<file path="src/rtl/local_inject_arbiter_pkg.sv">
// Shared router link constants used by the local injection path.
package local_inject_arbiter_pkg;

    localparam int unsigned ROUTER_WIDTH = 32;
    localparam int unsigned DIR_LOCAL    = 4;

endpackage

</file>
<file path="src/rtl/local_inject_arbiter_rr_arbiter.sv">
// Combinational round-robin arbiter: searches ptr+1 .. ptr (mod N), one-hot grant.
module rr_arbiter #(
    parameter int unsigned N = 4
) (
    input  logic [N-1:0]         req,
    input  logic [$clog2(N)-1:0] ptr,
    output logic [N-1:0]         grant
);

    localparam int unsigned PW = $clog2(N);

    logic          found;
    logic [PW-1:0] idx;
    int unsigned   pos;

    always_comb begin
        grant = '0;
        found = 1'b0;
        idx   = '0;
        pos   = 0;
        for (int unsigned k = 1; k <= N; k++) begin
            pos = int'(ptr) + k;
            idx = PW'(pos % N);
            if (!found && req[idx]) begin
                grant[idx] = 1'b1;
                found      = 1'b1;
            end
        end
    end

endmodule

</file>
<file path="src/rtl/local_inject_arbiter.sv">
// Credit-based round-robin injector into a router LOCAL input port.
// Define INJ_CREDIT_CHECK_EN for a sticky credit-overflow flag and saturating count.
module local_inject_arbiter
    import local_inject_arbiter_pkg::*;
#(
    parameter int unsigned NUM_REQ      = 4,
    parameter int unsigned CREDIT_DEPTH = 2
) (
    input  logic                                 clk,
    input  logic                                 rst,
    input  logic [NUM_REQ-1:0]                   req_valid,
    input  logic [NUM_REQ*ROUTER_WIDTH-1:0]      req_data,
    output logic [NUM_REQ-1:0]                   req_ready,
    output logic                                 inj_data_valid,
    output logic [ROUTER_WIDTH-1:0]              inj_data,
    input  logic                                 inj_credit,
    output logic [$clog2(CREDIT_DEPTH+1)-1:0]    credit_count,
    output logic                                 idle,
    output logic                                 credit_err
);

    localparam int unsigned PW = $clog2(NUM_REQ);
    localparam int unsigned CW = $clog2(CREDIT_DEPTH + 1);
    localparam logic [CW-1:0] CNT_MAX = CW'(CREDIT_DEPTH);

    logic [CW-1:0]           cnt_q, cnt_d;
    logic [PW-1:0]           ptr_q, gidx;
    logic                    valid_q;
    logic [ROUTER_WIDTH-1:0] data_q, sel_data;
    logic [NUM_REQ-1:0]      arb_grant;
    logic                    consume;

    rr_arbiter #(.N(NUM_REQ)) u_rr (
        .req   (req_valid),
        .ptr   (ptr_q),
        .grant (arb_grant)
    );

    // No same-cycle credit bypass: only credits already held can be spent.
    assign req_ready = (!rst && cnt_q != '0) ? arb_grant : '0;
    assign consume   = |req_ready;

    always_comb begin
        sel_data = '0;
        gidx     = '0;
        for (int unsigned i = 0; i < NUM_REQ; i++) begin
            if (req_ready[i]) begin
                sel_data = req_data[i*ROUTER_WIDTH +: ROUTER_WIDTH];
                gidx     = PW'(i);
            end
        end
    end

`ifdef INJ_CREDIT_CHECK_EN
    logic err_q, err_d;

    always_comb begin
        cnt_d = cnt_q - CW'(consume) + CW'(inj_credit);
        err_d = err_q;
        if (inj_credit && !consume && cnt_q == CNT_MAX) begin
            err_d = 1'b1;
            cnt_d = cnt_q;
        end
    end

    always_ff @(posedge clk) begin
        if (rst) err_q <= 1'b0;
        else     err_q <= err_d;
    end

    assign credit_err = err_q;
`else
    always_comb begin
        cnt_d = cnt_q - CW'(consume) + CW'(inj_credit);
    end

    assign credit_err = 1'b0;
`endif

    always_ff @(posedge clk) begin
        if (rst) begin
            cnt_q   <= CNT_MAX;
            ptr_q   <= PW'(NUM_REQ - 1);
            valid_q <= 1'b0;
            data_q  <= '0;
        end else begin
            cnt_q   <= cnt_d;
            valid_q <= consume;
            if (consume) begin
                ptr_q  <= gidx;
                data_q <= sel_data;
            end
        end
    end

    assign inj_data_valid = valid_q;
    assign inj_data       = data_q;
    assign credit_count   = cnt_q;
    assign idle           = (cnt_q == CNT_MAX) && !valid_q;

endmodule

</file>
<file path="config.mk">
export PLATFORM = ihp-sg13g2
export DESIGN_NAME = local_inject_arbiter
export DESIGN_NICKNAME = d
export VERILOG_FILES = /design/src/rtl/local_inject_arbiter_pkg.sv /design/src/rtl/local_inject_arbiter_rr_arbiter.sv /design/src/rtl/local_inject_arbiter.sv
export SDC_FILE = /design/constraint.sdc
export NUM_CORES = 1
export LEC_CHECK = 0
export ABC_AREA = 1
export BUFFER_PORTS_ARGS = -buffer_cell sg13g2_buf_1
export CAP_MARGIN = 25
export CORE_UTILIZATION = 35
export DETAILED_ROUTE_END_ITERATION = 6
export PLACE_DENSITY_LB_ADDON = 0.3
export SLEW_MARGIN = 20
export SYNTH_ARGS = -nofsm -noshare
export SYNTH_HDL_FRONTEND = slang
export SYNTH_SLANG_ARGS = --single-unit
</file>
<file path="constraint.sdc">
create_clock -name clk -period 1.8 [get_ports clk]
set_input_delay 0.54 -clock clk [delete_from_list [all_inputs] [get_ports clk]]
set_output_delay 0.54 -clock clk [all_outputs]
set_load 0.02 [all_outputs]
</file>
# == Word level (Yosys, flattened, before mapping) ==
# Cells that the tools add are included.
# totals
ff_bits,37
out_inout_bits,41
word_cells,69
# op_classes
add_sub_neg,6
order_cmp,8
eq_ne,1
n_mux,31
bitwise,3
n_reduce_logical,16
# ops
operator,n
$mux 32,4
$mux 4,5
$lt 2x3->1 const B,4
$mux 1,12
$or 4x4->4,3
$logic_and 1x1->1,9
$bmux 1 s2,4
$demux 1 s2,4
$ge 2x1->1 const B,4
$logic_not 1->1,5
$add 2x1->2 const B,2
$add 2x2->2 const B,2
$mux 2,2
$reduce_or 4->1,1
$add 2x1->2,1
$eq 2x2->1 const B,1
$reduce_bool 2->1,1
$sub 2x1->2,1

# == Logic depth before layout (Yosys ltp) ==
# Gate-level depths: netlist of the first run.
# depth
depth_word,18
depth_mapped,19
mapped_depth_nobuf,18

# == Cells and area by module ==
# From an unflattened synthesis of the first run, not the netlist that was laid out.
# unflattened
hier_cells,425
area_unflattened_um2,5063.1
# modules_own_cells
mod,n_inst,cells_each,area_per_inst_um2,seq_area_each_um2
local_inject_arbiter,1,363,4549.6,1812.6
rr_arbiter,1,62,513.5,0.0

# == Least setup slack after synthesis of the first run ==
# No wires, ideal clock.
# synth_timing
path_type,input to output
from,input req_valid[3]
to,output req_ready[3]
arrival_ns,1.332
path_slack_ns,-0.072
stages,11
path_buffers,2
cell_sequence,nand2_1 -> nand2_1 -> nand2_1 -> nand2_2 -> nor2_2 -> nand3_1 -> nand2_1 -> nor2b_1 -> nor2b_2 -> buf_4 -> buf_2
# synth_between
elab_chain_cells,13
elab_cells_between_ends,25
classes_between,mux: 16; bitwise: 3; reduce/logical: 6
# synth_rtl
item,line,text
"start, declared",local_inject_arbiter.sv:11,"input logic [NUM_REQ-1:0] req_valid,"
$bmux 1 s2,local_inject_arbiter_rr_arbiter.sv:24,if (!found && req[idx]) begin
$mux 1 (not written as such),local_inject_arbiter_rr_arbiter.sv:24,
$mux 1,local_inject_arbiter_rr_arbiter.sv:24,
$logic_not 1->1,local_inject_arbiter_rr_arbiter.sv:24,
$logic_and 1x1->1,local_inject_arbiter_rr_arbiter.sv:24,
$mux 1,local_inject_arbiter_rr_arbiter.sv:24,
$logic_not 1->1,local_inject_arbiter_rr_arbiter.sv:24,
$logic_and 1x1->1,local_inject_arbiter_rr_arbiter.sv:24,
$mux 1,local_inject_arbiter_rr_arbiter.sv:24,
$logic_not 1->1,local_inject_arbiter_rr_arbiter.sv:24,
$logic_and 1x1->1,local_inject_arbiter_rr_arbiter.sv:24,
$mux 4 *,local_inject_arbiter_rr_arbiter.sv:24,
$mux 4 *,local_inject_arbiter.sv:40,assign req_ready = (!rst && cnt_q != '0) ? arb_grant : '0;
"end, declared",local_inject_arbiter.sv:13,"output logic [NUM_REQ-1:0] req_ready,"
# Mark *: on every way between the ends. The rest lies on a longest branch, timed or not. The select of a mux whose other input is x is not followed.

# == Worst setup path after layout of the first run ==
# layout_timing
from,input req_valid[3]
to,output req_ready[2]
# Same word-level chain as after synthesis.

==> qor.csv, run 1 <==
metric,value,unit
status,"finished, violations left",
violations,setup timing,
clock-root-buffer,buf_4,
finClkSkew,0.00567,ns
hpwl,12.3,mm
utilization,59.4,%
clkTransAtPathRegs,0.04,ns
r2r_end,inj_data[13],
drcViolationCount,0,
path_common_cell,nand2_2,
ys_types,24,
crit_buf_inv,3,
cts_tree,built,
row_count,29,
maxCapViolCount,0,
critPathMaxFanout,7,
cts_buffers,9,
gp_congestion,0.569,
synth_cells,339,
grt-ovfl-total,0,
die_h,149,um
register_area,1820,um2
core,12400,um2
min_period,1.94,ns
synth_seq_cells,37,
path_cells,buf_16 > nand2_2 > nand2_2 > nand2_2 > nand2_2 > nor2_2 > buf_1 > nand3_1 > nand2_1 > nor2b_2 > nor2b_2 > buf_8,
ant_nets,0,
yosysSeqAreaShare,40.0,%
hold_slack,0.303,ns
p_per_area,703,nW/um2
final_area,7380,um2
drv_fanout,0,
worstHoldEndpoint,inj_data[27],
insertion_delay,0.22,ns
die-area,22100,um2
hp-class,register to register,
nets,756,
setup_viol,4,
initial_core_util,36.5,%
syn_area_per_cell,13.4,um2
dp.cells,591,
clockBufferDepth,2,
worst_pin_slew,0.219,ns
multi_input_area,2640,um2
relSlewSlack,91.3,%
vias_per_cell,5.32,
ff2ff_path_depth,17,
avgRoutedWirePerCell,24.4,um
drive_above_1_share,21.9,%
setup_ws,-0.140,ns
n_fill_cell,729,
final_cells,622,
grt_pass1_vias,3279,
grt_usage,8.77,%
placed_area,6390,um2
cp.arrival,1.40,ns
holdPathStages,2,
syn_area,4530,um2
cp_slowest_cell,nor2_2,
synth_top_area_share,40.0,%
finalMaxSlewViolations,0,
clkSinkCount,37,
crit_path_end_kind,output port,
grt_max_degree,9,
crit_type,input port to output port,
syn_to_final_growth,62.8,%
fmax,515,MHz
wl,15.2,mm
grt_pass1_wl,22.0,mm
finalCritPeriodShare,108,%
hold_viol,0,
port_buffers,174,
antennaDiodeCount,0,
reg2reg_from,ptr_q[0],
cp_slowest_stage_delay,0.12,ns
cp.required,1.26,ns
finalSetupTns,-0.476,ns
htreeDepth,3,
first_iter_violations,111,
cp-start-kind,input port,
die_w,149,um
peakVddDrop,18300,uV
io_pins,176,
firstDrtPassIters,4,
r2r_slack,0.04,ns
rsz0062_at_grt,true,
vias,3310,
nWellTaps,0,
min-delay-start,inj_data[27],
crit_family,simple AND/OR/NAND/NOR gates,
antenna_found_initial,0,
p_leak,358,nW
synth_top_area_cell,dfrbpq_1,
synthTopCellsByArea,"dfrbpq_1 40%, a22oi_1 15%, nand2_1 13%, a21oi_1 7.4%, and2_1 6.4%",
ys_warn_count,1,
## layout by cell type, fill, tap and decap left out, types with 10 or more instances in the layout
cell type  count
a21oi_2       16
nand2_1       36
and2_1        32
buf_2         10
buf_1        219
nand2_2       51
a21oi_1       21
inv_1         14
tiehi         37
nand3_1       13
a22oi_1       64
buf_8         18
dfrbpq_1      35
buf_4         18
## power breakdown
part	switching, mW	internal, mW
clock network	0.200	0.188
logic	1.59	1.46
registers	0.141	1.61
## tightest hold or removal path, stage by stage (launching register included)
cell and delay (ns):
dfrbpq_1 0.19, nand2_2 0.04, a21oi_2 0.04
## layout make-up
cell class	instances	area share, %
clock buffers	9	1.77
clock inverters	3	0.221
inverters	13	1.06
multi-input cells	262	35.8
flip-flops and latches	37	24.6
tie cells	38	3.74
repair buffers	260	32.8
## registers in the layout, summed over array words and instances, names as in the netlist
| name | count |
|---|---|
| inj_data | 32 |
| credit_count | 2 |
| ptr_q | 2 |
| inj_data_valid | 1 |
## per-stage QoR
stage	setup slack [ns]	power [mW]
floorplan	0.00169	3.30
global placement	-0.174	4.05
detailed placement	-0.224	4.09
CTS	-0.0759	4.67
global route	-0.238	5.52
finish	-0.140	5.19
## worst max-delay path by stage
stage	end	cells past startpoint	slack (ns)	startpoint
floorplan	req_ready[2]	11	0.002	req_valid[0]
global placement	inj_data[10]	14	-0.17	req_valid[1]
detailed placement	inj_data[10]	15	-0.22	req_valid[1]
CTS	req_ready[0]	11	-0.08	req_valid[3]
global route	req_ready[2]	12	-0.24	ptr_q[1]
finish	req_ready[2]	12	-0.14	req_valid[3]
## cell usage after synthesis
library cell and number:
tielo 1, buf_1 7, nor2_1 8, buf_8 2
xnor2_1 1, o21ai_1 2, nand2_1 82, nand2b_1 1
buf_2 13, nor3_1 3, dfrbpq_1 37, nand2_2 5
nand3_1 13, tiehi 1, inv_2 1, nor2_2 5
inv_1 11, nor2b_2 4, a21oi_1 37, a22oi_1 64
inv_4 1, and2_1 32, buf_4 3, nor2b_1 5
## timing repair
item | 4_1_cts | 5_1_grt
endpoints found under the setup margin | 4 | 39
gates resized for setup | 49 | 84
setup buffers | 15 | 9
pin swaps | 26 | 18
hold buffers | 0 | 0
## per-layer routing
metal	GRT usage (%)	up-vias	wire length, um
Metal5	0	-	0
Metal4	0	0	349
Metal3	13.9	76	6620
Metal2	22.1	1496	8230
Metal1	-	1738	-
## cells by family after synthesis
kind of cell,count (synthesis),share of synthesized area [%]
simple gates,158,28.8
buf+inv,38,7.45
compound gates,103,23.1
other cells,2,0.320
xor+xnor,1,0.320
flops,37,40.0
Note: power is estimated with default switching activity, not from simulation.
==> run 2: changes to the inputs <==
Settings changed: REMOVE_ABC_BUFFERS from default to 1.
==> qor.csv, run 2 (same netlist as run 1, synthesis figures left out) <==
metric,value,unit,change
setup_ws,-0.131,ns,+0.00908 ns
wl_metal2,8.30,mm,+0.78%
vias_per_cell,5.21,,-2.2%
die-area,22100,um2,unchanged
p_per_area,693,nW/um2,-1.5%
utilization,58.4,%,-1.0 points
critPathMaxFanout,8,,+1
drcViolationCount,0,,unchanged
min_period,1.93,ns,-0.00908 ns
grt-ovfl-total,0,,unchanged
antennaDiodeCount,0,,unchanged
finClkSkew,0.00543,ns,-0.000249 ns
violations,setup timing,,
grt_usage,8.47,%,-0.30 points
finalMaxSlewViolations,0,,unchanged
hp-class,register to register,,
drv_fanout,0,,unchanged
metal3_length,5.82,mm,-12%
peakVddDrop,9120,uV,-50%
pre_cts_slack,-0.538,ns,-0.314 ns
finalSetupTns,-1.21,ns,-0.735 ns
core,12400,um2,unchanged
clockBufferDepth,2,,unchanged
hold_viol,0,,unchanged
maxCapViolCount,0,,unchanged
cts_tree,built,,
first_iter_violations,173,,+56%
insertion_delay,0.22,ns,about the same
crit_start,req_valid[3],,
avgRoutedWirePerCell,23.6,um,-3.2%
status,"finished, violations left",,
clkSinkCount,37,,unchanged
wl,14.7,mm,-3.4%
grt_pass1_wl,20.9,mm,-4.6%
fmax,518,MHz,+0.47%
cp-start-kind,input port,,
final_area,7250,um2,-1.7%
setup_viol,28,,+24
die_w,149,um,unchanged
cp.required,1.26,ns,about the same
hpwl,12.2,mm,-0.55%
finalCritPeriodShare,107,%,-0.50 points
largest_register_ffs,32,,unchanged
worst_pin_slew,0.211,ns,-0.00778 ns
final_common_cell,buf_1,,
ant_nets,0,,unchanged
rsz0062_at_grt,true,,
cp.arrival,1.39,ns,about the same
relSlewSlack,91.6,%,+0.31 points
placed_area,6500,um2,+1.7%
gp_congestion,0.583,,+2.4%
nets,755,,-0.13%
firstDrtPassIters,4,,unchanged
drive_above_1_share,16.4,%,-5.4 points
metal4WireLength,567,um,+62%
cts_buffers,9,,unchanged
final_cell_mix,"223 x buf_1, 64 x a22oi_1, 52 x nand2_1, 37 x tiehi",,
nWellTaps,0,,unchanged
crit_path_end_kind,output port,,
syn_to_final_growth,60.0,%,
clock-root-buffer,buf_4,,
reg2reg_from,ptr_q[0],,
p_leak,365,nW,+1.9%
r2r_slack,-0.10,ns,-0.14 ns
die_h,149,um,unchanged
vias,3233,,-2.3%
grt_pass1_vias,3199,,-2.4%
min-delay-start,inj_data[25],,
grt_max_degree,9,,unchanged
initial_core_util,36.5,%,unchanged
finalPower,5.02,mW,-3.1%
port_buffers,174,,unchanged
antenna_found_initial,0,,unchanged
crit_type,input port to output port,,
htreeDepth,3,,unchanged
row_count,29,,unchanged
clkTransAtPathRegs,0.04,ns,about the same
io_pins,176,,unchanged
==> run 2: worst max-delay path: stages <==
cell and delay, ns:
buf_16 0.06, nand2_2 0.03, nand2_2 0.06, nand2_2 0.04, nand2_2 0.06, nor2_2 0.15
nand3_1 0.15, nand2_1 0.08, nor2b_2 0.05, nor2b_2 0.08, buf_8 0.10
==> run 2: worst paths after layout <==
kind                        to  depth (start not counted)
hold / removal    inj_data[25]                          2
setup / recovery  req_ready[2]                         11
setup reg to reg   inj_data[6]                         17
hold reg to reg   inj_data[25]                          2
==> run 2: timing repair <==
item,4_1_cts,5_1_grt
endpoints found under the setup margin,19,39
setup buffers,6,15
pin swaps,19,22
hold buffers,0,0
resized for setup,54,29
==> run 2: final cells by class <==
cell class | count | area (um2)
Inverter | 13 | 78.0
Fill cell | 719 | 5170
Timing Repair Buffer | 259 | 2410
Multi-Input combinational cell | 262 | 2520
Clock buffer | 9 | 131
Tie cell | 38 | 276
Sequential cell | 37 | 1820
Clock inverter | 3 | 16.3
==> run 2: per-layer routing <==
metal / vias up / part of all wire, % / global-route usage (%)
Metal1: 1739 / - / -
Metal2: 1397 / 57 / 22.8
Metal3: 97 / 40 / 12.3
Metal4: 0 / 3.9 / 0
Metal5: - / 0 / 0
==> run 2: where the power goes <==
part           internal (mW)  switching, mW
logic                   1.41           1.50
clock network          0.188          0.190
registers               1.61          0.126
==> run 2: per-stage QoR <==
stage | hold slack, ns | std cells
3_5_place_dp | 0.294 | 592
2_1_floorplan | 0.340 | 350
5_1_grt | 0.315 | 621
3_3_place_gp | 0.289 | 590
6_report | 0.300 | 621
4_1_cts | 0.305 | 610
==> run 3: changes to the inputs <==
Settings changed: CORE_UTILIZATION 35 to 41.
==> qor.csv, run 3 (same netlist as run 1, synthesis figures left out) <==
metric,value,unit,change
grt-ovfl-total,0,,unchanged
setup_viol,24,,-14%
grt_pass1_vias,3295,,+3.0%
hp-class,register to register,,
nWellTaps,0,,unchanged
p_leak,259,nW,-29%
finalCritPeriodShare,110,%,+3.0 points
critPathMaxFanout,8,,unchanged
placed_area,6490,um2,-0.17%
p_per_area,712,nW/um2,+2.8%
cts_tree,built,,
final_common_cell,buf_1,,
first_iter_violations,247,,+43%
largest_register_ffs,32,,unchanged
drv_fanout,0,,unchanged
relSlewSlack,92.8,%,+1.2 points
path_cells,buf_8 > nand2_2 > nand2_2 > nand2_2 > nand2_2 > nor2_2 > nand3_1 > nor2b_2 > nor2b_2 > buf_8,,
worst_pin_slew,0.182,ns,-0.0294 ns
antenna_found_initial,0,,unchanged
insertion_delay,0.22,ns,about the same
setup_ws,-0.184,ns,-0.0535 ns
vias,3410,,+5.5%
grt_pass1_wl,22.1,mm,+5.4%
initial_core_util,42.4,%,+5.9 points
final_area,7430,um2,+2.5%
n_fill_cell,532,,-26%
metal4WireLength,895,um,+58%
clkSinkCount,37,,unchanged
core,10700,um2,-14%
status,"finished, violations left",,
row_count,27,,-6.9%
pre_cts_slack,-0.272,ns,+0.266 ns
antennaDiodeCount,0,,unchanged
grt_max_degree,9,,unchanged
htreeDepth,3,,unchanged
hold_viol,0,,unchanged
cts_buffers,9,,unchanged
crit_type,input port to output port,,
metal3_length,5.95,mm,+2.3%
hold_slack,0.302,ns,+0.00182 ns
cp_slowest_stage_delay,0.16,ns,about the same
io_pins,176,,unchanged
ant_nets,0,,unchanged
rsz0062_at_grt,true,,
clkTransAtPathRegs,0.04,ns,about the same
path_common_cell,nand2_2,,
clockBufferDepth,2,,unchanged
utilization,69.6,%,+11 points
finalMaxSlewViolations,0,,unchanged
die_w,140,um,-5.8%
avgRoutedWirePerCell,24.5,um,+3.8%
drcViolationCount,0,,unchanged
crit_path_end_kind,output port,,
wl_metal2,8.50,mm,+2.4%
min_period,1.98,ns,+0.0535 ns
gp_congestion,0.595,,+2.0%
cp.required,1.26,ns,about the same
violations,setup timing,,
final_cell_mix,"216 x buf_1, 64 x a22oi_1, 46 x nand2_2, 41 x nand2_1, 37 x tiehi",,
cp_slowest_cell,nand3_1,,
syn_to_final_growth,64.0,%,
peakVddDrop,13200,uV,+44%
wl,15.3,mm,+4.5%
hpwl,12.3,mm,+0.37%
clock-root-buffer,buf_4,,
port_buffers,174,,unchanged
vias_per_cell,5.46,,+4.8%
cp-start-kind,input port,,
maxCapViolCount,0,,unchanged
fmax,504,MHz,-2.7%
nets,759,,+0.53%
finalPower,5.29,mW,+5.3%
die-area,19600,um2,-11%
die_h,140,um,-5.8%
drive_above_1_share,20.6,%,+4.2 points
hold_buffers,0,,unchanged
firstDrtPassIters,4,,unchanged
finClkSkew,0.00504,ns,-0.000382 ns
grt_usage,10.1,%,+1.6 points
cp.arrival,1.44,ns,+0.05 ns
## run 3: worst paths after layout
check / startpoint / endpoint / slack, ns / cells after the start
setup / recovery: req_valid[0] / req_ready[3] / -0.18 / 10
hold / removal: inj_data[30] / inj_data[30] / 0.30 / 2
setup reg to reg: ptr_q[0] / inj_data[16] / -0.08 / 18
hold reg to reg: inj_data[30] / inj_data[30] / 0.30 / 2
## run 3: where the power goes
group	internal, mW	total (mW)	switching [mW]
combinational	1.58	3.17	1.59
sequential	1.61	1.74	0.132
clock	0.188	0.379	0.191
## run 3: per-layer routing
metal	part of all wire, %	vias to the layer above	global-route usage [%]
Metal1	-	1737	-
Metal2	55	1524	28.4
Metal3	39	147	13.8
Metal4	5.8	2	0.0951
Metal5	0	-	0
## run 3: what timing repair did
item / in CTS / in global routing
setup endpoints to repair: 13 / 40
setup buffers: 17 / 16
pin swaps: 26 / 18
resized for setup: 60 / 52
## run 3: cell type report
cell class	instances	area (um2)	area share, %
multi-input combinational	262	2590	34.8
timing repair buffer	263	2530	34.0
sequential	37	1820	24.4
tie	38	276	3.71
clock buffer	9	131	1.76
inverter	13	78.0	1.05
clock inverter	3	16.3	0.220
## run 3: per-stage QoR
stage | TNS [ns] | std cells
2_1_floorplan | -4.35 | 350
3_3_place_gp | -5.61 | 588
3_5_place_dp | -8.15 | 588
4_1_cts | -1.53 | 617
5_1_grt | -5.55 | 625
6_report | -1.57 | 625
## run 3: critical path: cells and delay by family
kind                   cells  cell delay (ns)
buffers and inverters      2             0.16
and+or+nand+nor            8             0.75
